### config.mk
export PLATFORM = asap7
export DESIGN_NAME = axi4_burst_mgr_flat
export DESIGN_NICKNAME = d
export VERILOG_FILES = /design/src/rtl/axi4_mgr_pkg.sv /design/src/rtl/axi4_bus_if.sv /design/src/rtl/axi4_burst_calc.sv /design/src/rtl/axi4_burst_mgr.sv /design/src/flat_wrapper.sv
export SDC_FILE = /design/constraint.sdc
export NUM_CORES = 1
export LEC_CHECK = 0
export CAP_MARGIN = 25
export CORE_MARGIN = 1
export CORE_UTILIZATION = 65
export CORNER = TC
export DETAILED_ROUTE_END_ITERATION = 7
export DONT_BUFFER_PORTS = 1
export PLACE_DENSITY = 0.85
export SLEW_MARGIN = 20
export SYNTH_ARGS = -nofsm -noshare
export SYNTH_HDL_FRONTEND = slang
export SYNTH_SLANG_ARGS = --single-unit
### constraint.sdc
# times in ps, capacitances in fF
create_clock -name clk_i -period 1180 [get_ports clk_i]
set_input_delay 236 -clock clk_i [delete_from_list [all_inputs] [get_ports clk_i]]
set_output_delay 236 -clock clk_i [all_outputs]
set_load 0.5 [all_outputs]
### src/rtl/axi4_mgr_pkg.sv
// Shared types and constants for the AXI4 burst manager and its bus interface.
package axi4_mgr_pkg;

    localparam int BOUNDARY_4K  = 4096;
    localparam int AXI_ID_WIDTH = 4;

    typedef enum logic [1:0] {
        BURST_FIXED = 2'b00,
        BURST_INCR  = 2'b01,
        BURST_WRAP  = 2'b10
    } axi_burst_t;

    typedef enum logic [1:0] {
        RESP_OKAY   = 2'b00,
        RESP_EXOKAY = 2'b01,
        RESP_SLVERR = 2'b10,
        RESP_DECERR = 2'b11
    } axi_resp_t;

    typedef enum logic [2:0] {
        W_IDLE,
        W_CALC,
        W_AW,
        W_DATA,
        W_B
    } wr_state_t;

    typedef enum logic [1:0] {
        R_IDLE,
        R_CALC,
        R_AR,
        R_DATA
    } rd_state_t;

endpackage

### src/rtl/axi4_bus_if.sv
// AXI4 bus bundle with manager and subordinate views.
interface axi4_bus_if #(
    parameter int ADDR_WIDTH = 32,
    parameter int DATA_WIDTH = 64,
    parameter int ID_WIDTH   = axi4_mgr_pkg::AXI_ID_WIDTH
);
    logic [ID_WIDTH-1:0]     aw_id;
    logic [ADDR_WIDTH-1:0]   aw_addr;
    logic [7:0]              aw_len;
    logic [2:0]              aw_size;
    logic [1:0]              aw_burst;
    logic                    aw_lock;
    logic [3:0]              aw_cache;
    logic [2:0]              aw_prot;
    logic [3:0]              aw_qos;
    logic                    aw_valid;
    logic                    aw_ready;
    logic [DATA_WIDTH-1:0]   w_data;
    logic [DATA_WIDTH/8-1:0] w_strb;
    logic                    w_last;
    logic                    w_valid;
    logic                    w_ready;
    logic [ID_WIDTH-1:0]     b_id;
    logic [1:0]              b_resp;
    logic                    b_valid;
    logic                    b_ready;
    logic [ID_WIDTH-1:0]     ar_id;
    logic [ADDR_WIDTH-1:0]   ar_addr;
    logic [7:0]              ar_len;
    logic [2:0]              ar_size;
    logic [1:0]              ar_burst;
    logic                    ar_lock;
    logic [3:0]              ar_cache;
    logic [2:0]              ar_prot;
    logic [3:0]              ar_qos;
    logic                    ar_valid;
    logic                    ar_ready;
    logic [ID_WIDTH-1:0]     r_id;
    logic [DATA_WIDTH-1:0]   r_data;
    logic [1:0]              r_resp;
    logic                    r_last;
    logic                    r_valid;
    logic                    r_ready;

    modport Manager (
        output aw_id, aw_addr, aw_len, aw_size, aw_burst, aw_lock, aw_cache, aw_prot, aw_qos, aw_valid,
        input  aw_ready,
        output w_data, w_strb, w_last, w_valid,
        input  w_ready,
        input  b_id, b_resp, b_valid,
        output b_ready,
        output ar_id, ar_addr, ar_len, ar_size, ar_burst, ar_lock, ar_cache, ar_prot, ar_qos, ar_valid,
        input  ar_ready,
        input  r_id, r_data, r_resp, r_last, r_valid,
        output r_ready
    );

    modport Subordinate (
        input  aw_id, aw_addr, aw_len, aw_size, aw_burst, aw_lock, aw_cache, aw_prot, aw_qos, aw_valid,
        output aw_ready,
        input  w_data, w_strb, w_last, w_valid,
        output w_ready,
        output b_id, b_resp, b_valid,
        input  b_ready,
        input  ar_id, ar_addr, ar_len, ar_size, ar_burst, ar_lock, ar_cache, ar_prot, ar_qos, ar_valid,
        output ar_ready,
        output r_id, r_data, r_resp, r_last, r_valid,
        input  r_ready
    );
endinterface

### src/rtl/axi4_burst_calc.sv
// Beats in the next burst: limited by words remaining, max burst length and the next 4 KiB boundary.
module axi4_burst_calc
    import axi4_mgr_pkg::*;
#(
    parameter int DCW           = 16,
    parameter int MAX_BURST_LEN = 256,
    parameter int SHIFT         = 3
) (
    input  logic [11:0]    addr_i,
    input  logic [DCW-1:0] remain_i,
    output logic [8:0]     len_o
);
    logic [12:0] to_4k_beats;
    logic [8:0]  cap;

    always_comb begin
        to_4k_beats = (13'(BOUNDARY_4K) - {1'b0, addr_i}) >> SHIFT;
        cap         = (to_4k_beats < 13'(MAX_BURST_LEN)) ? to_4k_beats[8:0] : 9'(MAX_BURST_LEN);
        len_o       = (32'(remain_i) < 32'(cap)) ? remain_i[8:0] : cap;
    end
endmodule

### src/rtl/axi4_burst_mgr.sv
// Block mover between write/read streams and AXI memory using INCR bursts, split at
// MAX_BURST_LEN beats and 4 KiB boundaries. Read and write FSMs run independently.
module axi4_burst_mgr
    import axi4_mgr_pkg::*;
#(
    parameter int AXI_ADDR_WIDTH   = 32,
    parameter int AXI_DATA_WIDTH   = 64,
    parameter int DATA_COUNT_WIDTH = 16,
    parameter int MAX_BURST_LEN    = 256,
    parameter int AXI_ID           = 0
) (
    input  logic                        clk_i,
    input  logic                        rstn_i,
    input  logic                        wr_req_i,
    input  logic [AXI_ADDR_WIDTH-1:0]   wr_addr_i,
    input  logic [DATA_COUNT_WIDTH-1:0] wr_count_i,
    input  logic [AXI_DATA_WIDTH-1:0]   wr_data_i,
    input  logic                        wr_valid_i,
    output logic                        wr_ready_o,
    output logic                        wr_busy_o,
    output logic                        wr_done_o,
    output logic [1:0]                  wr_err_o,
    input  logic                        rd_req_i,
    input  logic [AXI_ADDR_WIDTH-1:0]   rd_addr_i,
    input  logic [DATA_COUNT_WIDTH-1:0] rd_count_i,
    output logic [AXI_DATA_WIDTH-1:0]   rd_data_o,
    output logic                        rd_valid_o,
    input  logic                        rd_ready_i,
    output logic                        rd_busy_o,
    output logic                        rd_done_o,
    output logic [1:0]                  rd_err_o,
    axi4_bus_if.Manager                 axi_mgr_if
);
    localparam int AW    = AXI_ADDR_WIDTH;
    localparam int DCW   = DATA_COUNT_WIDTH;
    localparam int BYTES = AXI_DATA_WIDTH / 8;
    localparam int SHIFT = $clog2(BYTES);
    localparam logic [AW-1:0] ALIGN_MASK = ~AW'(BYTES - 1);

    wr_state_t      w_state_q, w_state_d;
    logic [AW-1:0]  w_addr_q, w_addr_d;
    logic [DCW-1:0] w_remain_q, w_remain_d;
    logic [8:0]     w_len_q, w_len_d, w_beat_q, w_beat_d, w_len_calc;
    logic           w_done_q, w_done_d, w_last;
    logic [1:0]     w_err_q, w_err_d;

    rd_state_t      r_state_q, r_state_d;
    logic [AW-1:0]  r_addr_q, r_addr_d;
    logic [DCW-1:0] r_remain_q, r_remain_d, r_remain_after;
    logic [8:0]     r_len_q, r_len_d, r_beat_q, r_beat_d, r_len_calc;
    logic           r_done_q, r_done_d, r_last_beat;
    logic [1:0]     r_err_q, r_err_d;

    axi4_burst_calc #(.DCW(DCW), .MAX_BURST_LEN(MAX_BURST_LEN), .SHIFT(SHIFT)) u_wr_calc (
        .addr_i(w_addr_q[11:0]), .remain_i(w_remain_q), .len_o(w_len_calc)
    );
    axi4_burst_calc #(.DCW(DCW), .MAX_BURST_LEN(MAX_BURST_LEN), .SHIFT(SHIFT)) u_rd_calc (
        .addr_i(r_addr_q[11:0]), .remain_i(r_remain_q), .len_o(r_len_calc)
    );

    assign w_last = (w_beat_q == w_len_q - 9'd1);

    always_comb begin
        w_state_d  = w_state_q;
        w_addr_d   = w_addr_q;
        w_remain_d = w_remain_q;
        w_len_d    = w_len_q;
        w_beat_d   = w_beat_q;
        w_err_d    = w_err_q;
        w_done_d   = 1'b0;
        case (w_state_q)
            W_IDLE: if (wr_req_i) begin
                w_err_d = RESP_OKAY;
                if (wr_count_i != '0) begin
                    w_addr_d   = wr_addr_i & ALIGN_MASK;
                    w_remain_d = wr_count_i;
                    w_state_d  = W_CALC;
                end else begin
                    w_done_d = 1'b1;
                end
            end
            W_CALC: begin
                w_len_d   = w_len_calc;
                w_beat_d  = '0;
                w_state_d = W_AW;
            end
            W_AW: if (axi_mgr_if.aw_ready) w_state_d = W_DATA;
            W_DATA: if (wr_valid_i && axi_mgr_if.w_ready) begin
                w_beat_d = w_beat_q + 9'd1;
                if (w_last) begin
                    w_addr_d   = w_addr_q + (AW'(w_len_q) << SHIFT);
                    w_remain_d = w_remain_q - DCW'(w_len_q);
                    w_state_d  = W_B;
                end
            end
            W_B: if (axi_mgr_if.b_valid) begin
                if (axi_mgr_if.b_resp != RESP_OKAY) w_err_d = axi_mgr_if.b_resp;
                if (w_remain_q != '0) begin
                    w_state_d = W_CALC;
                end else begin
                    w_state_d = W_IDLE;
                    w_done_d  = 1'b1;
                end
            end
            default: w_state_d = W_IDLE;
        endcase
    end

    assign r_last_beat    = (r_beat_q == r_len_q - 9'd1);
    assign r_remain_after = r_remain_q - DCW'(r_len_q);

    always_comb begin
        r_state_d  = r_state_q;
        r_addr_d   = r_addr_q;
        r_remain_d = r_remain_q;
        r_len_d    = r_len_q;
        r_beat_d   = r_beat_q;
        r_err_d    = r_err_q;
        r_done_d   = 1'b0;
        case (r_state_q)
            R_IDLE: if (rd_req_i) begin
                r_err_d = RESP_OKAY;
                if (rd_count_i != '0) begin
                    r_addr_d   = rd_addr_i & ALIGN_MASK;
                    r_remain_d = rd_count_i;
                    r_state_d  = R_CALC;
                end else begin
                    r_done_d = 1'b1;
                end
            end
            R_CALC: begin
                r_len_d   = r_len_calc;
                r_beat_d  = '0;
                r_state_d = R_AR;
            end
            R_AR: if (axi_mgr_if.ar_ready) r_state_d = R_DATA;
            R_DATA: if (axi_mgr_if.r_valid && rd_ready_i) begin
                if (axi_mgr_if.r_resp != RESP_OKAY) r_err_d = axi_mgr_if.r_resp;
                // A premature r_last is flagged but the burst still runs to its own length.
                if (axi_mgr_if.r_last && !r_last_beat) r_err_d = RESP_SLVERR;
                r_beat_d = r_beat_q + 9'd1;
                if (r_last_beat) begin
                    r_addr_d   = r_addr_q + (AW'(r_len_q) << SHIFT);
                    r_remain_d = r_remain_after;
                    if (r_remain_after != '0) begin
                        r_state_d = R_CALC;
                    end else begin
                        r_state_d = R_IDLE;
                        r_done_d  = 1'b1;
                    end
                end
            end
            default: r_state_d = R_IDLE;
        endcase
    end

    always_ff @(posedge clk_i or negedge rstn_i) begin
        if (!rstn_i) begin
            w_state_q  <= W_IDLE;
            w_addr_q   <= '0;
            w_remain_q <= '0;
            w_len_q    <= '0;
            w_beat_q   <= '0;
            w_done_q   <= 1'b0;
            w_err_q    <= '0;
            r_state_q  <= R_IDLE;
            r_addr_q   <= '0;
            r_remain_q <= '0;
            r_len_q    <= '0;
            r_beat_q   <= '0;
            r_done_q   <= 1'b0;
            r_err_q    <= '0;
        end else begin
            w_state_q  <= w_state_d;
            w_addr_q   <= w_addr_d;
            w_remain_q <= w_remain_d;
            w_len_q    <= w_len_d;
            w_beat_q   <= w_beat_d;
            w_done_q   <= w_done_d;
            w_err_q    <= w_err_d;
            r_state_q  <= r_state_d;
            r_addr_q   <= r_addr_d;
            r_remain_q <= r_remain_d;
            r_len_q    <= r_len_d;
            r_beat_q   <= r_beat_d;
            r_done_q   <= r_done_d;
            r_err_q    <= r_err_d;
        end
    end

    assign wr_ready_o = (w_state_q == W_DATA) && axi_mgr_if.w_ready;
    assign wr_busy_o  = (w_state_q != W_IDLE);
    assign wr_done_o  = w_done_q;
    assign wr_err_o   = w_err_q;
    assign rd_data_o  = (r_state_q == R_DATA) ? axi_mgr_if.r_data : '0;
    assign rd_valid_o = (r_state_q == R_DATA) && axi_mgr_if.r_valid;
    assign rd_busy_o  = (r_state_q != R_IDLE);
    assign rd_done_o  = r_done_q;
    assign rd_err_o   = r_err_q;

    assign axi_mgr_if.aw_id    = AXI_ID_WIDTH'(AXI_ID);
    assign axi_mgr_if.aw_addr  = w_addr_q;
    assign axi_mgr_if.aw_len   = 8'(w_len_q - 9'd1);
    assign axi_mgr_if.aw_size  = 3'(SHIFT);
    assign axi_mgr_if.aw_burst = BURST_INCR;
    assign axi_mgr_if.aw_lock  = 1'b0;
    assign axi_mgr_if.aw_cache = '0;
    assign axi_mgr_if.aw_prot  = '0;
    assign axi_mgr_if.aw_qos   = '0;
    assign axi_mgr_if.aw_valid = (w_state_q == W_AW);
    assign axi_mgr_if.w_data   = wr_data_i;
    assign axi_mgr_if.w_strb   = '1;
    assign axi_mgr_if.w_last   = (w_state_q == W_DATA) && w_last;
    assign axi_mgr_if.w_valid  = (w_state_q == W_DATA) && wr_valid_i;
    assign axi_mgr_if.b_ready  = (w_state_q == W_B);

    assign axi_mgr_if.ar_id    = AXI_ID_WIDTH'(AXI_ID);
    assign axi_mgr_if.ar_addr  = r_addr_q;
    assign axi_mgr_if.ar_len   = 8'(r_len_q - 9'd1);
    assign axi_mgr_if.ar_size  = 3'(SHIFT);
    assign axi_mgr_if.ar_burst = BURST_INCR;
    assign axi_mgr_if.ar_lock  = 1'b0;
    assign axi_mgr_if.ar_cache = '0;
    assign axi_mgr_if.ar_prot  = '0;
    assign axi_mgr_if.ar_qos   = '0;
    assign axi_mgr_if.ar_valid = (r_state_q == R_AR);
    assign axi_mgr_if.r_ready  = (r_state_q == R_DATA) && rd_ready_i;
endmodule
### src/flat_wrapper.sv
// flat-port wrapper written by rule: the top's interface ports become plain ports
module axi4_burst_mgr_flat import axi4_mgr_pkg::*;
#(
    parameter int AXI_ADDR_WIDTH   = 32,
    parameter int AXI_DATA_WIDTH   = 64,
    parameter int DATA_COUNT_WIDTH = 16,
    parameter int MAX_BURST_LEN    = 256,
    parameter int AXI_ID           = 0
)
  (clk_i, rstn_i, wr_req_i, wr_addr_i, wr_count_i, wr_data_i, wr_valid_i, wr_ready_o, wr_busy_o, wr_done_o, wr_err_o, rd_req_i, rd_addr_i, rd_count_i, rd_data_o, rd_valid_o, rd_ready_i, rd_busy_o, rd_done_o, rd_err_o, axi_mgr_if_aw_id, axi_mgr_if_aw_addr, axi_mgr_if_aw_len, axi_mgr_if_aw_size, axi_mgr_if_aw_burst, axi_mgr_if_aw_lock, axi_mgr_if_aw_cache, axi_mgr_if_aw_prot, axi_mgr_if_aw_qos, axi_mgr_if_aw_valid, axi_mgr_if_aw_ready, axi_mgr_if_w_data, axi_mgr_if_w_strb, axi_mgr_if_w_last, axi_mgr_if_w_valid, axi_mgr_if_w_ready, axi_mgr_if_b_id, axi_mgr_if_b_resp, axi_mgr_if_b_valid, axi_mgr_if_b_ready, axi_mgr_if_ar_id, axi_mgr_if_ar_addr, axi_mgr_if_ar_len, axi_mgr_if_ar_size, axi_mgr_if_ar_burst, axi_mgr_if_ar_lock, axi_mgr_if_ar_cache, axi_mgr_if_ar_prot, axi_mgr_if_ar_qos, axi_mgr_if_ar_valid, axi_mgr_if_ar_ready, axi_mgr_if_r_id, axi_mgr_if_r_data, axi_mgr_if_r_resp, axi_mgr_if_r_last, axi_mgr_if_r_valid, axi_mgr_if_r_ready);
  axi4_bus_if axi_mgr_if_i ();
  input  logic clk_i;
  input  logic rstn_i;
  input  logic wr_req_i;
  input  logic [AXI_ADDR_WIDTH-1:0] wr_addr_i;
  input  logic [DATA_COUNT_WIDTH-1:0] wr_count_i;
  input  logic [AXI_DATA_WIDTH-1:0] wr_data_i;
  input  logic wr_valid_i;
  output logic wr_ready_o;
  output logic wr_busy_o;
  output logic wr_done_o;
  output logic [1:0] wr_err_o;
  input  logic rd_req_i;
  input  logic [AXI_ADDR_WIDTH-1:0] rd_addr_i;
  input  logic [DATA_COUNT_WIDTH-1:0] rd_count_i;
  output logic [AXI_DATA_WIDTH-1:0] rd_data_o;
  output logic rd_valid_o;
  input  logic rd_ready_i;
  output logic rd_busy_o;
  output logic rd_done_o;
  output logic [1:0] rd_err_o;
  output wire logic [$bits(axi_mgr_if_i.aw_id)-1:0] axi_mgr_if_aw_id;
  output wire logic [$bits(axi_mgr_if_i.aw_addr)-1:0] axi_mgr_if_aw_addr;
  output wire logic [$bits(axi_mgr_if_i.aw_len)-1:0] axi_mgr_if_aw_len;
  output wire logic [$bits(axi_mgr_if_i.aw_size)-1:0] axi_mgr_if_aw_size;
  output wire logic [$bits(axi_mgr_if_i.aw_burst)-1:0] axi_mgr_if_aw_burst;
  output wire logic [$bits(axi_mgr_if_i.aw_lock)-1:0] axi_mgr_if_aw_lock;
  output wire logic [$bits(axi_mgr_if_i.aw_cache)-1:0] axi_mgr_if_aw_cache;
  output wire logic [$bits(axi_mgr_if_i.aw_prot)-1:0] axi_mgr_if_aw_prot;
  output wire logic [$bits(axi_mgr_if_i.aw_qos)-1:0] axi_mgr_if_aw_qos;
  output wire logic [$bits(axi_mgr_if_i.aw_valid)-1:0] axi_mgr_if_aw_valid;
  input wire logic [$bits(axi_mgr_if_i.aw_ready)-1:0] axi_mgr_if_aw_ready;
  output wire logic [$bits(axi_mgr_if_i.w_data)-1:0] axi_mgr_if_w_data;
  output wire logic [$bits(axi_mgr_if_i.w_strb)-1:0] axi_mgr_if_w_strb;
  output wire logic [$bits(axi_mgr_if_i.w_last)-1:0] axi_mgr_if_w_last;
  output wire logic [$bits(axi_mgr_if_i.w_valid)-1:0] axi_mgr_if_w_valid;
  input wire logic [$bits(axi_mgr_if_i.w_ready)-1:0] axi_mgr_if_w_ready;
  input wire logic [$bits(axi_mgr_if_i.b_id)-1:0] axi_mgr_if_b_id;
  input wire logic [$bits(axi_mgr_if_i.b_resp)-1:0] axi_mgr_if_b_resp;
  input wire logic [$bits(axi_mgr_if_i.b_valid)-1:0] axi_mgr_if_b_valid;
  output wire logic [$bits(axi_mgr_if_i.b_ready)-1:0] axi_mgr_if_b_ready;
  output wire logic [$bits(axi_mgr_if_i.ar_id)-1:0] axi_mgr_if_ar_id;
  output wire logic [$bits(axi_mgr_if_i.ar_addr)-1:0] axi_mgr_if_ar_addr;
  output wire logic [$bits(axi_mgr_if_i.ar_len)-1:0] axi_mgr_if_ar_len;
  output wire logic [$bits(axi_mgr_if_i.ar_size)-1:0] axi_mgr_if_ar_size;
  output wire logic [$bits(axi_mgr_if_i.ar_burst)-1:0] axi_mgr_if_ar_burst;
  output wire logic [$bits(axi_mgr_if_i.ar_lock)-1:0] axi_mgr_if_ar_lock;
  output wire logic [$bits(axi_mgr_if_i.ar_cache)-1:0] axi_mgr_if_ar_cache;
  output wire logic [$bits(axi_mgr_if_i.ar_prot)-1:0] axi_mgr_if_ar_prot;
  output wire logic [$bits(axi_mgr_if_i.ar_qos)-1:0] axi_mgr_if_ar_qos;
  output wire logic [$bits(axi_mgr_if_i.ar_valid)-1:0] axi_mgr_if_ar_valid;
  input wire logic [$bits(axi_mgr_if_i.ar_ready)-1:0] axi_mgr_if_ar_ready;
  input wire logic [$bits(axi_mgr_if_i.r_id)-1:0] axi_mgr_if_r_id;
  input wire logic [$bits(axi_mgr_if_i.r_data)-1:0] axi_mgr_if_r_data;
  input wire logic [$bits(axi_mgr_if_i.r_resp)-1:0] axi_mgr_if_r_resp;
  input wire logic [$bits(axi_mgr_if_i.r_last)-1:0] axi_mgr_if_r_last;
  input wire logic [$bits(axi_mgr_if_i.r_valid)-1:0] axi_mgr_if_r_valid;
  output wire logic [$bits(axi_mgr_if_i.r_ready)-1:0] axi_mgr_if_r_ready;
  assign axi_mgr_if_aw_id = axi_mgr_if_i.aw_id;
  assign axi_mgr_if_aw_addr = axi_mgr_if_i.aw_addr;
  assign axi_mgr_if_aw_len = axi_mgr_if_i.aw_len;
  assign axi_mgr_if_aw_size = axi_mgr_if_i.aw_size;
  assign axi_mgr_if_aw_burst = axi_mgr_if_i.aw_burst;
  assign axi_mgr_if_aw_lock = axi_mgr_if_i.aw_lock;
  assign axi_mgr_if_aw_cache = axi_mgr_if_i.aw_cache;
  assign axi_mgr_if_aw_prot = axi_mgr_if_i.aw_prot;
  assign axi_mgr_if_aw_qos = axi_mgr_if_i.aw_qos;
  assign axi_mgr_if_aw_valid = axi_mgr_if_i.aw_valid;
  assign axi_mgr_if_i.aw_ready = axi_mgr_if_aw_ready;
  assign axi_mgr_if_w_data = axi_mgr_if_i.w_data;
  assign axi_mgr_if_w_strb = axi_mgr_if_i.w_strb;
  assign axi_mgr_if_w_last = axi_mgr_if_i.w_last;
  assign axi_mgr_if_w_valid = axi_mgr_if_i.w_valid;
  assign axi_mgr_if_i.w_ready = axi_mgr_if_w_ready;
  assign axi_mgr_if_i.b_id = axi_mgr_if_b_id;
  assign axi_mgr_if_i.b_resp = axi_mgr_if_b_resp;
  assign axi_mgr_if_i.b_valid = axi_mgr_if_b_valid;
  assign axi_mgr_if_b_ready = axi_mgr_if_i.b_ready;
  assign axi_mgr_if_ar_id = axi_mgr_if_i.ar_id;
  assign axi_mgr_if_ar_addr = axi_mgr_if_i.ar_addr;
  assign axi_mgr_if_ar_len = axi_mgr_if_i.ar_len;
  assign axi_mgr_if_ar_size = axi_mgr_if_i.ar_size;
  assign axi_mgr_if_ar_burst = axi_mgr_if_i.ar_burst;
  assign axi_mgr_if_ar_lock = axi_mgr_if_i.ar_lock;
  assign axi_mgr_if_ar_cache = axi_mgr_if_i.ar_cache;
  assign axi_mgr_if_ar_prot = axi_mgr_if_i.ar_prot;
  assign axi_mgr_if_ar_qos = axi_mgr_if_i.ar_qos;
  assign axi_mgr_if_ar_valid = axi_mgr_if_i.ar_valid;
  assign axi_mgr_if_i.ar_ready = axi_mgr_if_ar_ready;
  assign axi_mgr_if_i.r_id = axi_mgr_if_r_id;
  assign axi_mgr_if_i.r_data = axi_mgr_if_r_data;
  assign axi_mgr_if_i.r_resp = axi_mgr_if_r_resp;
  assign axi_mgr_if_i.r_last = axi_mgr_if_r_last;
  assign axi_mgr_if_i.r_valid = axi_mgr_if_r_valid;
  assign axi_mgr_if_r_ready = axi_mgr_if_i.r_ready;
  axi4_burst_mgr #(.AXI_ADDR_WIDTH(AXI_ADDR_WIDTH), .AXI_DATA_WIDTH(AXI_DATA_WIDTH), .DATA_COUNT_WIDTH(DATA_COUNT_WIDTH), .MAX_BURST_LEN(MAX_BURST_LEN), .AXI_ID(AXI_ID)) u_core (.clk_i(clk_i), .rstn_i(rstn_i), .wr_req_i(wr_req_i), .wr_addr_i(wr_addr_i), .wr_count_i(wr_count_i), .wr_data_i(wr_data_i), .wr_valid_i(wr_valid_i), .wr_ready_o(wr_ready_o), .wr_busy_o(wr_busy_o), .wr_done_o(wr_done_o), .wr_err_o(wr_err_o), .rd_req_i(rd_req_i), .rd_addr_i(rd_addr_i), .rd_count_i(rd_count_i), .rd_data_o(rd_data_o), .rd_valid_o(rd_valid_o), .rd_ready_i(rd_ready_i), .rd_busy_o(rd_busy_o), .rd_done_o(rd_done_o), .rd_err_o(rd_err_o), .axi_mgr_if(axi_mgr_if_i));
endmodule
-- Yosys cells after proc, flatten, opt, wreduce, memory -nomap -nowiden
Cells that the tools add are included.
- bits in registers: 143
- input bits: 248
- output and inout bits: 274
- word-level logic and storage cells: 146
- add/sub/neg operators: 10
- order comparisons: 4
- equality and inequality tests: 22
- multiplexer cells: 64
- reductions and logical operators: 32
- operator list (operator ; number):
    $mux 32 ; 8
    $mux 16 ; 8
    $pmux 32 s2 ; 2
    $add 32x12->32 ; 2
    $mux 64 ; 1
    $pmux 16 s2 ; 2
    $reduce_bool 16->1 ; 4
    $mux 9 ; 6
    $pmux 9 s2 ; 2
    $lt 16x9->1 ; 2
    $sub 16x9->16 ; 2
    $sub 13x12->13 const A ; 2
    $mux 2 ; 12
    $lt 10x9->1 const B ; 2
    $add 9x1->9 const B ; 2
    $eq 9x9->1 ; 2
    $mux 3 ; 6
    $ne 2x1->1 const B ; 9
    $sub 9x1->9 const B ; 2
    $reduce_bool 2->1 ; 8
    $pmux 3 s5 ; 1
    $reduce_and 5->1 ; 3
    $mux 1 ; 11
    $logic_and 1x1->1 ; 8
    17 further kinds ; 25

-- Depth between registers and ports, before layout
Gate-level depths: netlist of run 1.
- word-level depth: 7
- mapped depth: 16
- gate-level depth less buffers: 15

-- By module
From an unflattened synthesis of run 1, not the netlist that was laid out.
- cells, all modules: 1698
- area total of the unflattened synthesis: 207.794 um^2
- modules (own cells, without submodules) (module ; instances ; cells each ; area each (um^2) ; sequential area each (um^2)):
    axi4_burst_mgr ; 1 ; 1388 ; 171.840 ; 51.934
    axi4_burst_calc ; 2 ; 155 ; 17.977 ; 0.000

-- Least setup slack after synthesis of run 1
OpenSTA, ideal clock, no wires.
- kind: register to output
- from: reg u_core.w_len_q[2]
- to: out axi_mgr_if_w_last
- arrival: 299.0 ps
- data required time: 944.0 ps
- path slack: 645.0 ps
- stages on the path, launching flop included: 7
- path buffers: 0
- path through: DFFASRHQNx1 AND4x1 XNOR2x2 XOR2x2 AND5x1 AND4x1 AND2x2
- longest elaborated chain between the ends: 3
- ends and longest elaborated chain (item ; RTL line ; source):
    from (decl) ; axi4_burst_mgr.sv:43 ; logic [8:0] w_len_q, w_len_d, w_beat_q, w_beat_d, w_len_calc;
    from (signal assigned) ; axi4_burst_mgr.sv:177 ; w_len_q <= w_len_d;
    $sub 9x1->9 ; axi4_burst_mgr.sv:61 ; assign w_last = (w_beat_q == w_len_q - 9'd1);
    named net axi_mgr_if_aw_len[4] ; flat_wrapper.sv:34 ; output wire logic [$bits(axi_mgr_if_i.aw_len)-1:0] axi_mgr_if_aw_len;
    $eq 9x9->1 ; axi4_burst_mgr.sv:61 ;
    $logic_and 1x1->1 ; axi4_burst_mgr.sv:213 ; assign axi_mgr_if.w_last = (w_state_q == W_DATA) && w_last;
    to (decl) ; flat_wrapper.sv:45 ; output wire logic [$bits(axi_mgr_if_i.w_last)-1:0] axi_mgr_if_w_last;
The timed path passes the listed nets, and every way through them passes these cells.

-- Worst setup path after layout of run 1
- from: reg u_core.r_state_q[1]
- to: out rd_data_o[5]
- longest elaborated chain between the ends: 2
- ends and longest elaborated chain (item ; RTL line ; source):
    from (decl) ; axi4_burst_mgr.sv:47 ; rd_state_t r_state_q, r_state_d;
    from (signal assigned) ; axi4_burst_mgr.sv:181 ; r_state_q <= r_state_d;
    $eq 2x2->1 ; axi4_burst_mgr.sv:195 ; assign rd_data_o = (r_state_q == R_DATA) ? axi_mgr_if.r_data : '0;
    $mux 64 ; axi4_burst_mgr.sv:195 ;
    to (decl) ; flat_wrapper.sv:26 ; output logic [AXI_DATA_WIDTH-1:0] rd_data_o;
Every way passes these cells.

==> results of run 1 <==
## how the worst max path moves through the flow
stage                        start                            end  slack (ps)  cells past startpoint
3_3_place_gp    axi_mgr_if_r_valid  u_core.axi_mgr_if.ar_addr[10]         548                      6
6_report       u_core.r_state_q[1]                   rd_data_o[5]         495                      3
5_1_grt        u_core.r_state_q[1]                   rd_data_o[5]         476                      3
3_5_place_dp    axi_mgr_if_r_valid  u_core.axi_mgr_if.ar_addr[10]         540                      6
2_1_floorplan    u_core.w_len_q[2]              axi_mgr_if_w_last         645                      6
4_1_cts        u_core.r_state_q[1]                   rd_data_o[5]         503                      3
## kinds of logic (layout without fill, tap and decap cells)
logic type / after synthesis / count (layout) / share of synthesized area (%)
other cells: 2 / 193 / 0.04772
simple gates: 431 / 431 / 22.08
flops: 137 / 137 / 28.33
buf+inv: 359 / 175 / 12.49
compound gates: 434 / 434 / 27.58
xor+xnor: 74 / 74 / 6.498
fa+ha+maj: 36 / 36 / 2.975
## final cells by class
| cell class | count | area share, % |
|---|---|---|
| inverter | 138 | 3.285 |
| multi-input combinational | 975 | 58.99 |
| tap | 122 | 1.936 |
| timing repair buffer | 5 | 0.2380 |
| clock inverter | 9 | 0.4126 |
| tie | 193 | 4.594 |
| clock buffer | 23 | 2.285 |
| sequential | 137 | 28.26 |
## routing by layer
| metal | vias up | routed length (um) | global-route usage (%) |
|---|---|---|---|
| M1 | 4783 | - | - |
| M2 | 7306 | 1237 | 28.51 |
| M4 | 302 | 742 | 7.974 |
| M3 | 1342 | 2093 | 29.50 |
| M6 | 2 | 39 | 1.208 |
| M7 | - | 1 | 0 |
| M5 | 66 | 290 | 4.828 |
## critical path: cells and delay by family, from the launching register on
kind / cells / cell delay [ps]
AND/OR/NAND/NOR: 2 / 126
buffers and inverters: 1 / 112
flip-flops: 1 / 97
## report_power, final
| group | total, uW | switching (uW) | internal [uW] |
|---|---|---|---|
| registers | 278 | 93.2 | 185 |
| logic | 479 | 232 | 246 |
| clock network | 135 | 59.3 | 75.7 |
## cells in the final DEF, fill, tap and decap left out, types with 4 or more instances in the layout
master and n:
AND2x2_ASAP7_75t_R 116, AND3x1_ASAP7_75t_R 49, NAND2x1_ASAP7_75t_R 61, FAx1_ASAP7_75t_R 10
NAND3x1_ASAP7_75t_R 5, AO221x1_ASAP7_75t_R 8, OR4x1_ASAP7_75t_R 25, AOI211x1_ASAP7_75t_R 12
OA22x2_ASAP7_75t_R 8, INVx3_ASAP7_75t_R 5, OAI22x1_ASAP7_75t_R 16, OA211x2_ASAP7_75t_R 33
TIELOx1_ASAP7_75t_R 42, AO32x1_ASAP7_75t_R 27, BUFx10_ASAP7_75t_R 19, MAJx2_ASAP7_75t_R 26
AND4x1_ASAP7_75t_R 29, NOR2x1_ASAP7_75t_R 29, AOI22x1_ASAP7_75t_R 32, BUFx3_ASAP7_75t_R 5
AND5x2_ASAP7_75t_R 4, OAI21x1_ASAP7_75t_R 56, OR2x2_ASAP7_75t_R 29, INVx1_ASAP7_75t_R 138
XOR2x2_ASAP7_75t_R 19, DFFASRHQNx1_ASAP7_75t_R 137, OR3x1_ASAP7_75t_R 63, AOI221x1_ASAP7_75t_R 5
NOR3x1_ASAP7_75t_R 4, AO22x1_ASAP7_75t_R 10, OR5x1_ASAP7_75t_R 8, AOI21x1_ASAP7_75t_R 50
TIEHIx1_ASAP7_75t_R 151, OA21x2_ASAP7_75t_R 65, AND5x1_ASAP7_75t_R 7, AO21x1_ASAP7_75t_R 104
XNOR2x2_ASAP7_75t_R 52
## flip-flops by register name, summed over array words and instances, names as in the netlist, 2 cells and up
register,cells
u_core.axi_mgr_if.ar_addr,29
u_core.axi_mgr_if.aw_addr,29
u_core.r_beat_q,9
u_core.r_len_q,9
u_core.r_remain_q,16
u_core.r_state_q,2
u_core.rd_err_o,2
u_core.w_beat_q,9
u_core.w_len_q,9
u_core.w_remain_q,16
u_core.w_state_q,3
u_core.wr_err_o,2
## stage by stage
stage	total power [uW]	utilization, %	std cells	worst slack (ps)	area [um2]
after floorplan	727.8	-	1664	645.0	191.7
after global placement	745.3	64.85	1570	548.0	178.8
after detailed placement	754.2	64.85	1570	539.6	178.8
after CTS	888.7	66.65	1602	503.5	183.8
after global routing	919.8	66.65	1602	476.3	183.8
final	891.8	66.65	1602	495.1	183.8
==> metrics.csv, run 1 <==
stage,metric,value,unit
setup_path,critPathArrivalTime,449,ps
drt,detail_route.vias_per_cell,8.615,
logic_synthesis,netlist-cell-type-count,46,
floorplan,die_width,18.79,um
drt,route.vias.total,13800,
sta,slew_viol_final,0,
clocking,cts_bufs_inserted,17,
run_status,status,"complete, no violations",
sta,timing.final.hold_violations,0,
logic_synthesis,synth_ff_type,DFFASRHQNx1_ASAP7_75t_R,
logic_synthesis,post-synth-top-count-cell,BUFx2_ASAP7_75t_R,
logic_synthesis,postSynthAreaPerCell,0.1244,um2
drt,postRouteAntennaNets,0,
setup_path,critPathKind,reg -> out,
sta,rsz0062_at_grt,no,
floorplan,die_height,18.79,um
worst_hold_path,hp-class,reg -> reg,
floorplan,fp-row-count,61,
logic_synthesis,mappedNetlistArea,183.3,um2
sta,timing.clock.skew,6.118,ps
worst_hold_path,min-delay-start,u_core.rd_err_o[1],
logic_synthesis,ys_seq_area_share,28.33,%
logic_synthesis,synth-seq-cells,137,
place,port-buffer-count,0,
setup_path,setup.worst_path.start_class,flop,
setup_path,ff2ff_setup_slack,582,ps
sta,max_freq,1460,MHz
power_and_ir_drop,vdd_drop_max,0.002082,V
finish,final.fill_count,1433,
setup_path,regToRegStartpoint,u_core.r_state_q[1],
job,max_cap_viol_count,0,
setup_path,path_cells,NOR2x1 > BUFx3 > AND2x2,
sta,tightest_slew,228.3,ps
setup_path,cp.required,944,ps
sta,worst_rel_slew_slack,28.66,%
logic_synthesis,synth-warning-count,1,
finish,multiInputGateArea,108.4,um2
worst_hold_path,worst_hold_path.num_cells,1,
floorplan,coreArea,275.7,um2
clocking,clkSlewWorstSetupHoldPaths,16,ps
setup_path,worst_path_max_delay_cell,BUFx3_ASAP7_75t_R,
global_route,first_pass_grt_wire_length,6.506,mm
clocking,tritoncts_clock_tree,done,
place,dp.final_hpwl,3.323,mm
logic_synthesis,ys_top_cells_by_area,"DFFASRHQNx1_ASAP7_75t_R 28%, BUFx2_ASAP7_75t_R 7.8%, AND2x2_ASAP7_75t_R 5.5%, AO21x1_ASAP7_75t_R 5.0%, XNOR2x2_ASAP7_75t_R 4.5%",
floorplan,floorplan.initialDensity,66.49,%
sta,totalNegativeSetupSlack,0,ps
worst_hold_path,worst_hold_path.endpoint,u_core.rd_err_o[1],
logic_synthesis,synth_common_cells,"196 x BUFx2_ASAP7_75t_R, 138 x INVx1_ASAP7_75t_R, 137 x DFFASRHQNx1_ASAP7_75t_R, 116 x AND2x2_ASAP7_75t_R, 104 x AO21x1_ASAP7_75t_R",
clocking,clock_latency,87,ps
clocking,cts_setup_buffers,0,
clocking,cts.repair.resized,0,
global_route,grt-ovfl-total,0,
logic_synthesis,async_reset_ff_share,100.0,%
logic_synthesis,post-synth-top-area-fraction,28.33,%
sta,worst_hold_slack,55.84,ps
power_and_ir_drop,p_leak,0.1395,uW
sta,post-route-period-util,58.04,%
setup_path,cp_slowest_stage_delay,112,ps
logic_synthesis,synth.largest_area_cell,DFFASRHQNx1_ASAP7_75t_R,
global_route,pin_count_of_the_biggest_net_entering_global_routing,138,
place,gp_congestion,0.6273,
floorplan,io-pin-count,522,
power_and_ir_drop,p_per_area,4853,nW/um2
drt,initialDrtViolationCount,428,
finish,area.growth.synth_to_final,0.2466,%
drt,remaining_drc_errors,0,
drt,totalWireLength,4.403,mm
sta,layout_min_cycle_time,684.9,ps
sta,finalSetupViolations,0,
setup_path,count_of_cells_along_the_worst_register_to_register_path,6,
logic_synthesis,synthesis.instances,1473,
finish,drive_gt1_share,26.96,%
setup_path,critPathCaptureType,primary output,
drt,firstDrtPassIters,4,
clocking,cts.htree.levels,4,
clocking,ctsLongestPathBuffers,2,
global_route,track_usage,14.50,%
global_route,first_global_vias,12110,
finish,design.final.nets,1725,
setup_path,worst_r2r_endpoint,u_core.axi_mgr_if.ar_addr[11],
finish,reg_area,51.93,um2
clocking,cts.sinks,137,
finish,n_antenna_cell,0,
setup_path,worstPathMaxFanout,95,
clocking,clock_tree_root_buffer_cell,BUFx4_ASAP7_75t_R,
floorplan,design.die.area,353.2,um2
drt,detail_route.wl_per_cell,2.748,um
clocking,cts.hold.buffers_added,0,
(Power assumes the default switching activity.)
==> run 2: changes to the inputs <==
--- a/config.mk
+++ b/config.mk
@@ -7,11 +7,11 @@
 export LEC_CHECK = 0
 export CAP_MARGIN = 25
 export CORE_MARGIN = 1
-export CORE_UTILIZATION = 65
+export CORE_UTILIZATION = 59
 export CORNER = TC
 export DETAILED_ROUTE_END_ITERATION = 7
 export DONT_BUFFER_PORTS = 1
-export PLACE_DENSITY = 0.85
+export PLACE_DENSITY = 0.81
 export SLEW_MARGIN = 20
 export SYNTH_ARGS = -nofsm -noshare
 export SYNTH_HDL_FRONTEND = slang
==> constraint.sdc (replaced) <==
# times in ps, capacitances in fF
create_clock -name clk_i -period 605 [get_ports clk_i]
set_input_delay 121 -clock clk_i [delete_from_list [all_inputs] [get_ports clk_i]]
set_output_delay 121 -clock clk_i [all_outputs]
set_load 0.5 [all_outputs]
==> run 2 against run 1 <==
  * Cell count up 1.8%
  * Clock power rose by 110%
  * Sequential power is 88% higher
  * Design area is 2.0% higher
  * Register-to-register slack lost 540 ps
  * Hold slack got worse by 40 ps
  * Critical endpoint is now u_core.axi_mgr_if.aw_addr[26]
  * Largest power group unchanged
  * Highest routed layer unchanged
==> metrics.csv, run 2 (synthesis gave the netlist of run 1 again) <==
stage,metric,value,unit
power_and_ir_drop,power.share.switching,41.89,%
place,gp_congestion,0.6195,
setup_path,critPathCaptureType,flop,
sta,finalSetupViolations,0,
clocking,cts_bufs_inserted,17,
power_and_ir_drop,power_frac_comb,54.5,%
drt,detail_route.wl_per_cell,2.692,um
power_and_ir_drop,total_switching_power,744.2,uW
drt,dr_wl_m4,704,um
finish,final_common_cell,TIEHIx1_ASAP7_75t_R,
place,place_area,181.3,um2
setup_path,setup.worst_path.start_class,flop,
setup_path,regToRegStartpoint,u_core.w_len_q[0],
clocking,cts.repair.resized,0,
power_and_ir_drop,cell_internal_pwr,1032,uW
finish,area.growth.synth_to_final,2.251,%
clocking,cts_setup_buffers,0,
setup_path,cp.required,682,ps
power_and_ir_drop,p_per_area,9479,nW/um2
sta,post-route-period-util,92.44,%
finish,mostFrequentLayoutCells,"151 x TIEHIx1_ASAP7_75t_R, 138 x INVx1_ASAP7_75t_R, 137 x DFFASRHQNx1_ASAP7_75t_R",
finish,design.final.nets,1749,
run_status,status,"complete, no violations",
sta,worst_rel_slew_slack,29.62,%
setup_path,worstPathMaxFanout,11,
power_and_ir_drop,vdd_drop_max,0.003048,V
worst_hold_path,hp-class,in -> async,
finish,n_antenna_cell,0,
drt,detail_route.vias_per_cell,8.372,
clocking,cts.hold.buffers_added,0,
drt,initialDrtViolationCount,375,
drt,totalWireLength,4.390,mm
floorplan,coreArea,303.3,um2
drt,route.m3.wl,2.137,mm
floorplan,design.die.area,385.2,um2
drt,drt-m2-wl,1.291,mm
floorplan,fp-row-count,64,
sta,max_freq,1788,MHz
sta,rsz0062_at_grt,no,
sta,tightest_slew,225.2,ps
clocking,cts.sinks,137,
drt,remaining_drc_errors,0,
clocking,tritoncts_clock_tree,done,
setup_path,critPathKind,reg -> reg,
floorplan,die_height,19.63,um
global_route,first_global_vias,12150,
clocking,cts.htree.levels,4,
floorplan,io-pin-count,522,
finish,postLayoutCellArea,187.4,um2
global_route,pin_count_of_the_biggest_net_entering_global_routing,138,
global_route,first_pass_grt_wire_length,6.521,mm
drt,firstDrtPassIters,4,
drt,route.vias.total,13650,
job,max_cap_viol_count,0,
power_and_ir_drop,power.share.sequential,29.5,%
global_route,grt-ovfl-total,0,
drt,postRouteAntennaNets,0,
sta,slew_viol_final,0,
sta,timing.final.hold_violations,0,
sta,timing.clock.skew,6.370,ps
setup_path,crit_start,u_core.w_len_q[0],
clocking,clock_latency,87,ps
sta,totalNegativeSetupSlack,0,ps
finish,final_core_util,61.81,%
floorplan,die_width,19.63,um
clocking,ctsLongestPathBuffers,2,
setup_path,critPathArrivalTime,636,ps
sta,layout_min_cycle_time,559.3,ps
place,dp.final_hpwl,3.389,mm
finish,final.fill_count,1598,
power_and_ir_drop,p_leak,0.1472,uW
floorplan,floorplan.initialDensity,60.45,%
global_route,track_usage,13.25,%
place,port-buffer-count,0,
clocking,clkSlewWorstSetupHoldPaths,16,ps
power_and_ir_drop,clock_power_share,16.0,%
clocking,clock_tree_root_buffer_cell,BUFx4_ASAP7_75t_R,
finish,drive_gt1_share,28.08,%
## run 2: layer usage
metal | track usage [%] | part of all wire, %
M6 | 0.3779 | 0.21
M5 | 4.734 | 5.5
M4 | 5.853 | 16
M2 | 26.68 | 29
M7 | 0 | 0.091
M3 | 27.35 | 49
## run 2: final cells by class
cell class | instances | area (um2) | share of cell area (%)
Sequential cell | 137 | 51.93 | 27.71
Timing Repair Buffer | 29 | 3.412 | 1.820
Tie cell | 193 | 8.442 | 4.504
Clock inverter | 3 | 0.2479 | 0.1322
Inverter | 138 | 6.036 | 3.220
Clock buffer | 28 | 5.234 | 2.792
Tap cell | 128 | 3.732 | 1.991
Multi-Input combinational cell | 975 | 108.4 | 57.83
## run 2: power by group through the flow
stage	Combinational (uW)	Sequential, uW	Clock (uW)
final	969	523	284
after global routing	1010	532	296
after CTS	963	521	286
after detailed placement	959	526	0
after global placement	945	524	0
after floorplan	972	448	0
## run 2: path summary, 6_finish.rpt
path / endpoint / slack (ps) / cells past startpoint
worst min-delay path: u_core.axi_mgr_if.aw_addr[24] / 16 / 0
max in group asynchronous: u_core.axi_mgr_if.ar_addr[28] / 531 / 0
min in group clk_i: u_core.w_remain_q[9] / 38 / 2
worst max register to register: u_core.axi_mgr_if.aw_addr[26] / 46 / 13
worst min register to register: u_core.rd_err_o[0] / 58 / 1
worst max-delay path: u_core.axi_mgr_if.aw_addr[26] / 46 / 13
## run 2: stage by stage
| stage | instances | total power (uW) | setup WS (ps) | hold slack (ps) |
|---|---|---|---|---|
| after floorplan | 1664 | 1419 | 96.01 | 54.69 |
| after global placement | 1596 | 1469 | 59.49 | 57.04 |
| after detailed placement | 1598 | 1485 | 56.42 | 58.52 |
| after CTS | 1629 | 1771 | 47.60 | 10.06 |
| after global routing | 1631 | 1834 | 28.90 | 9.277 |
| final | 1631 | 1777 | 45.71 | 15.95 |
## run 2: critical path, stage by stage, from the launching register on
cell                     delay (ps)
DFFASRHQNx1_ASAP7_75t_R          99
NOR2x1_ASAP7_75t_R               34
FAx1_ASAP7_75t_R                 25
INVx1_ASAP7_75t_R                21
FAx1_ASAP7_75t_R                 27
MAJx2_ASAP7_75t_R                37
MAJx2_ASAP7_75t_R                30
OA21x2_ASAP7_75t_R               29
OA31x2_ASAP7_75t_R               31
OR5x1_ASAP7_75t_R                74
OR2x2_ASAP7_75t_R                45
OR4x1_ASAP7_75t_R                46
OA21x2_ASAP7_75t_R               22
OA22x2_ASAP7_75t_R               26
==> run 3: changes to the inputs <==
--- a/config.mk
+++ b/config.mk
@@ -15,4 +15,6 @@
 export SLEW_MARGIN = 20
 export SYNTH_ARGS = -nofsm -noshare
 export SYNTH_HDL_FRONTEND = slang
+export SYNTH_HIERARCHICAL = 1
+export SYNTH_MINIMUM_KEEP_SIZE = 0
 export SYNTH_SLANG_ARGS = --single-unit
==> run 3 against run 2 <==
  * Critical path depth stayed put
  * Sequential cell count is the same
  * Design area increased by 12%
  * Routed wire length increased by 13%
  * Sequential share of layout area shrank 3.0 points
  * Critical path type unchanged
==> metrics.csv, run 3 <==
stage,metric,value,unit
run_status,status,"complete, no violations",
floorplan,floorplan.initialDensity,59.52,%
setup_path,regToRegStartpoint,u_core/axi_mgr_if.aw_addr[4],
logic_synthesis,synth.largest_area_cell,DFFASRHQNx1_ASAP7_75t_R,
setup_path,worstPathMaxFanout,7,
clocking,ctsLongestPathBuffers,2,
finish,n_antenna_cell,0,
logic_synthesis,postSynthAreaPerCell,0.1224,um2
finish,reg_area,51.93,um2
clocking,cts.sinks,137,
logic_synthesis,post-synth-top-area-fraction,24.99,%
floorplan,die_width,20.77,um
global_route,grt-ovfl-total,0,
logic_synthesis,post-synth-top-count-cell,BUFx2_ASAP7_75t_R,
global_route,grt_util_m2,27.70,%
power_and_ir_drop,clock_power_share,11.1,%
setup_path,worst_path_max_delay_cell,OR5x1_ASAP7_75t_R,
logic_synthesis,netlist-cell-type-count,51,
global_route,grt_use_m3,26.55,%
sta,rsz0062_at_grt,no,
clocking,clkSlewWorstSetupHoldPaths,17,ps
logic_synthesis,synth-warning-count,35,
global_route,pin_count_of_the_biggest_net_entering_global_routing,138,
power_and_ir_drop,p_leak,0.1563,uW
power_and_ir_drop,power_frac_comb,65.0,%
logic_synthesis,synth-seq-cells,137,
clocking,cts_bufs_inserted,17,
power_and_ir_drop,p_per_area,11290,nW/um2
finish,area.growth.synth_to_final,1.242,%
job,max_cap_viol_count,0,
global_route,first_pass_grt_wire_length,7.509,mm
setup_path,cp.required,684,ps
global_route,first_global_vias,14140,
place,dp.final_hpwl,3.785,mm
finish,drive_gt1_share,30.32,%
logic_synthesis,synthesis.instances,1698,
logic_synthesis,synth_ff_type,DFFASRHQNx1_ASAP7_75t_R,
drt,detail_route.vias_per_cell,8.445,
logic_synthesis,mappedNetlistArea,207.8,um2
floorplan,fp-row-count,69,
logic_synthesis,async_reset_ff_share,100.0,%
sta,worst_hold_slack,9.268,ps
setup_path,crit_start,u_core/axi_mgr_if.aw_addr[4],
clocking,cts.hold.buffers_added,0,
place,gp_congestion,0.6427,
sta,timing.final.hold_violations,0,
floorplan,io-pin-count,522,
drt,initialDrtViolationCount,415,
drt,totalWireLength,4.963,mm
setup_path,critPathCaptureType,flop,
drt,detail_route.wl_per_cell,2.636,um
global_route,grt_use_m4,7.055,%
sta,worst_rel_slew_slack,20.59,%
logic_synthesis,ys_top_cells_by_area,"DFFASRHQNx1_ASAP7_75t_R 25%, BUFx2_ASAP7_75t_R 6.9%, AO21x1_ASAP7_75t_R 6.3%, AND2x2_ASAP7_75t_R 5.3%, XNOR2x2_ASAP7_75t_R 5.0%",
setup_path,critPathArrivalTime,621,ps
worst_hold_path,hp-class,in -> async,
power_and_ir_drop,total_switching_power,1077,uW
drt,remaining_drc_errors,0,
clocking,clock_latency,87,ps
clocking,tritoncts_clock_tree,done,
clocking,clock_tree_root_buffer_cell,BUFx4_ASAP7_75t_R,
global_route,layer_with_the_highest_usage,M2,
finish,final_common_cell,INVx1_ASAP7_75t_R,
drt,firstDrtPassIters,4,
sta,timing.clock.skew,6.876,ps
setup_path,setup.worst_path.start_class,flop,
setup_path,cp_slowest_stage_delay,66,ps
power_and_ir_drop,power.share.switching,45.34,%
logic_synthesis,synth_common_cells,"196 x BUFx2_ASAP7_75t_R, 162 x INVx1_ASAP7_75t_R, 150 x AO21x1_ASAP7_75t_R, 137 x DFFASRHQNx1_ASAP7_75t_R, 127 x AND2x2_ASAP7_75t_R",
finish,final.fill_count,1842,
sta,max_freq,1846,MHz
sta,post-route-period-util,89.55,%
clocking,cts_setup_buffers,0,
sta,tightest_slew,254.1,ps
floorplan,die_height,20.77,um
finish,design.final.nets,1986,
logic_synthesis,ys_seq_area_share,24.99,%
sta,slew_viol_final,0,
place,port-buffer-count,0,
sta,finalSetupViolations,0,
power_and_ir_drop,cell_internal_pwr,1299,uW
finish,mostFrequentLayoutCells,"162 x INVx1_ASAP7_75t_R, 151 x TIEHIx1_ASAP7_75t_R, 150 x AO21x1_ASAP7_75t_R",
sta,totalNegativeSetupSlack,0,ps
power_and_ir_drop,power.share.sequential,23.8,%
floorplan,coreArea,349.1,um2
power_and_ir_drop,vdd_drop_max,0.003367,V
global_route,track_usage,13.39,%
finish,multiInputGateArea,130.1,um2
drt,postRouteAntennaNets,0,
clocking,cts.repair.resized,0,
setup_path,critPathKind,reg -> reg,
clocking,cts.htree.levels,4,
sta,layout_min_cycle_time,541.8,ps
drt,route.vias.total,15900,
setup_path,path_cells,INVx1 > FAx1 > INVx1 > FAx1 > MAJx2 > MAJx2 > OAI21x1 > NAND2x1 > OR3x1 > OR5x1 > OR3x1 > OA22x2 > OA21x2,
floorplan,design.die.area,431.2,um2
[run 3: cell count changes after synthesis, moves of 13 or more]
cell / previous run / this run
AOI22x1_ASAP7_75t_R: 32 / 47
XNOR2x2_ASAP7_75t_R: 52 / 65
INVx1_ASAP7_75t_R: 138 / 162
OR2x2_ASAP7_75t_R: 29 / 47
AO32x1_ASAP7_75t_R: 27 / 12
AOI21x1_ASAP7_75t_R: 50 / 24
OA211x2_ASAP7_75t_R: 33 / 53
AO211x2_ASAP7_75t_R: 3 / 18
NOR2x1_ASAP7_75t_R: 29 / 58
OA31x2_ASAP7_75t_R: 2 / 17
AO21x1_ASAP7_75t_R: 104 / 150
[run 3: area by class of cell]
type | count | share of cell area [%]
flip-flops and latches | 137 | 24.69
tie cells | 223 | 4.636
clock buffers | 20 | 1.830
inverters | 164 | 3.424
clock inverters | 12 | 0.5267
well taps | 138 | 1.913
multi-input cells | 1164 | 61.83
repair buffers | 25 | 1.150
[run 3: layer usage]
layer	routed length, um	vias up	part of all wire (%)
M7	0	-	0
M6	28	0	0.56
M5	249	62	5.0
M4	773	311	16
M3	2375	1349	48
M2	1535	8527	31
M1	-	5652	-
[run 3: cell families (layout without fill, tap and decap cells)]
family / count (synthesis) / in the layout / synth area share (%)
AND/OR/NAND/NOR: 529 / 529 / 23.91
AO/OA/AOI/OAI: 522 / 522 / 30.20
buffers and inverters: 395 / 221 / 12.36
flip-flops: 137 / 137 / 24.99
XOR/XNOR: 79 / 79 / 6.139
adder cells (fa/ha/maj): 34 / 34 / 2.358
other: 2 / 223 / 0.04210
[run 3: path summary, 6_finish.rpt]
path                                            endpoint  slack [ps]  depth (start not counted)
max in group asynchronous  u_core/axi_mgr_if.aw_addr[12]         510                          0
max                        u_core/axi_mgr_if.aw_addr[31]          63                         13
max reg2reg                u_core/axi_mgr_if.aw_addr[31]          63                         13
min reg2reg                        u_core/r_remain_q[15]          58                          1
min                                    u_core/r_len_q[2]           9                          0
min in group clk_i         u_core/axi_mgr_if.aw_addr[27]          38                          2
[run 3: through the flow]
step / utilization [%] / cells / setup WS [ps] / power [uW] / area [um2]
2_1_floorplan: - / 1919 / 93.58 / 2000 / 217.5
3_3_place_gp: 58.84 / 1851 / 73.01 / 2075 / 205.4
3_5_place_dp: 58.84 / 1851 / 68.18 / 2098 / 205.4
4_1_cts: 60.26 / 1883 / 65.29 / 2364 / 210.4
5_1_grt: 60.26 / 1883 / 46.45 / 2454 / 210.4
6_report: 60.26 / 1883 / 63.25 / 2376 / 210.4
[run 3: worst max-delay path: cells and delay by family (launching register included)]
family,cells,cell delay [ps]
fa+ha+maj,4,135
buf+inv,2,64
flops,1,65
compound gates,3,79
simple gates,4,188
[run 3: power by group through the flow]
stage          clock [uW]  sequential [uW]  combinational [uW]
2_1_floorplan           0              504                1500
3_3_place_gp            0              565                1510
3_5_place_dp            0              568                1530
4_1_cts               265              563                1540
5_1_grt               274              575                1600
6_report              264              567                1550
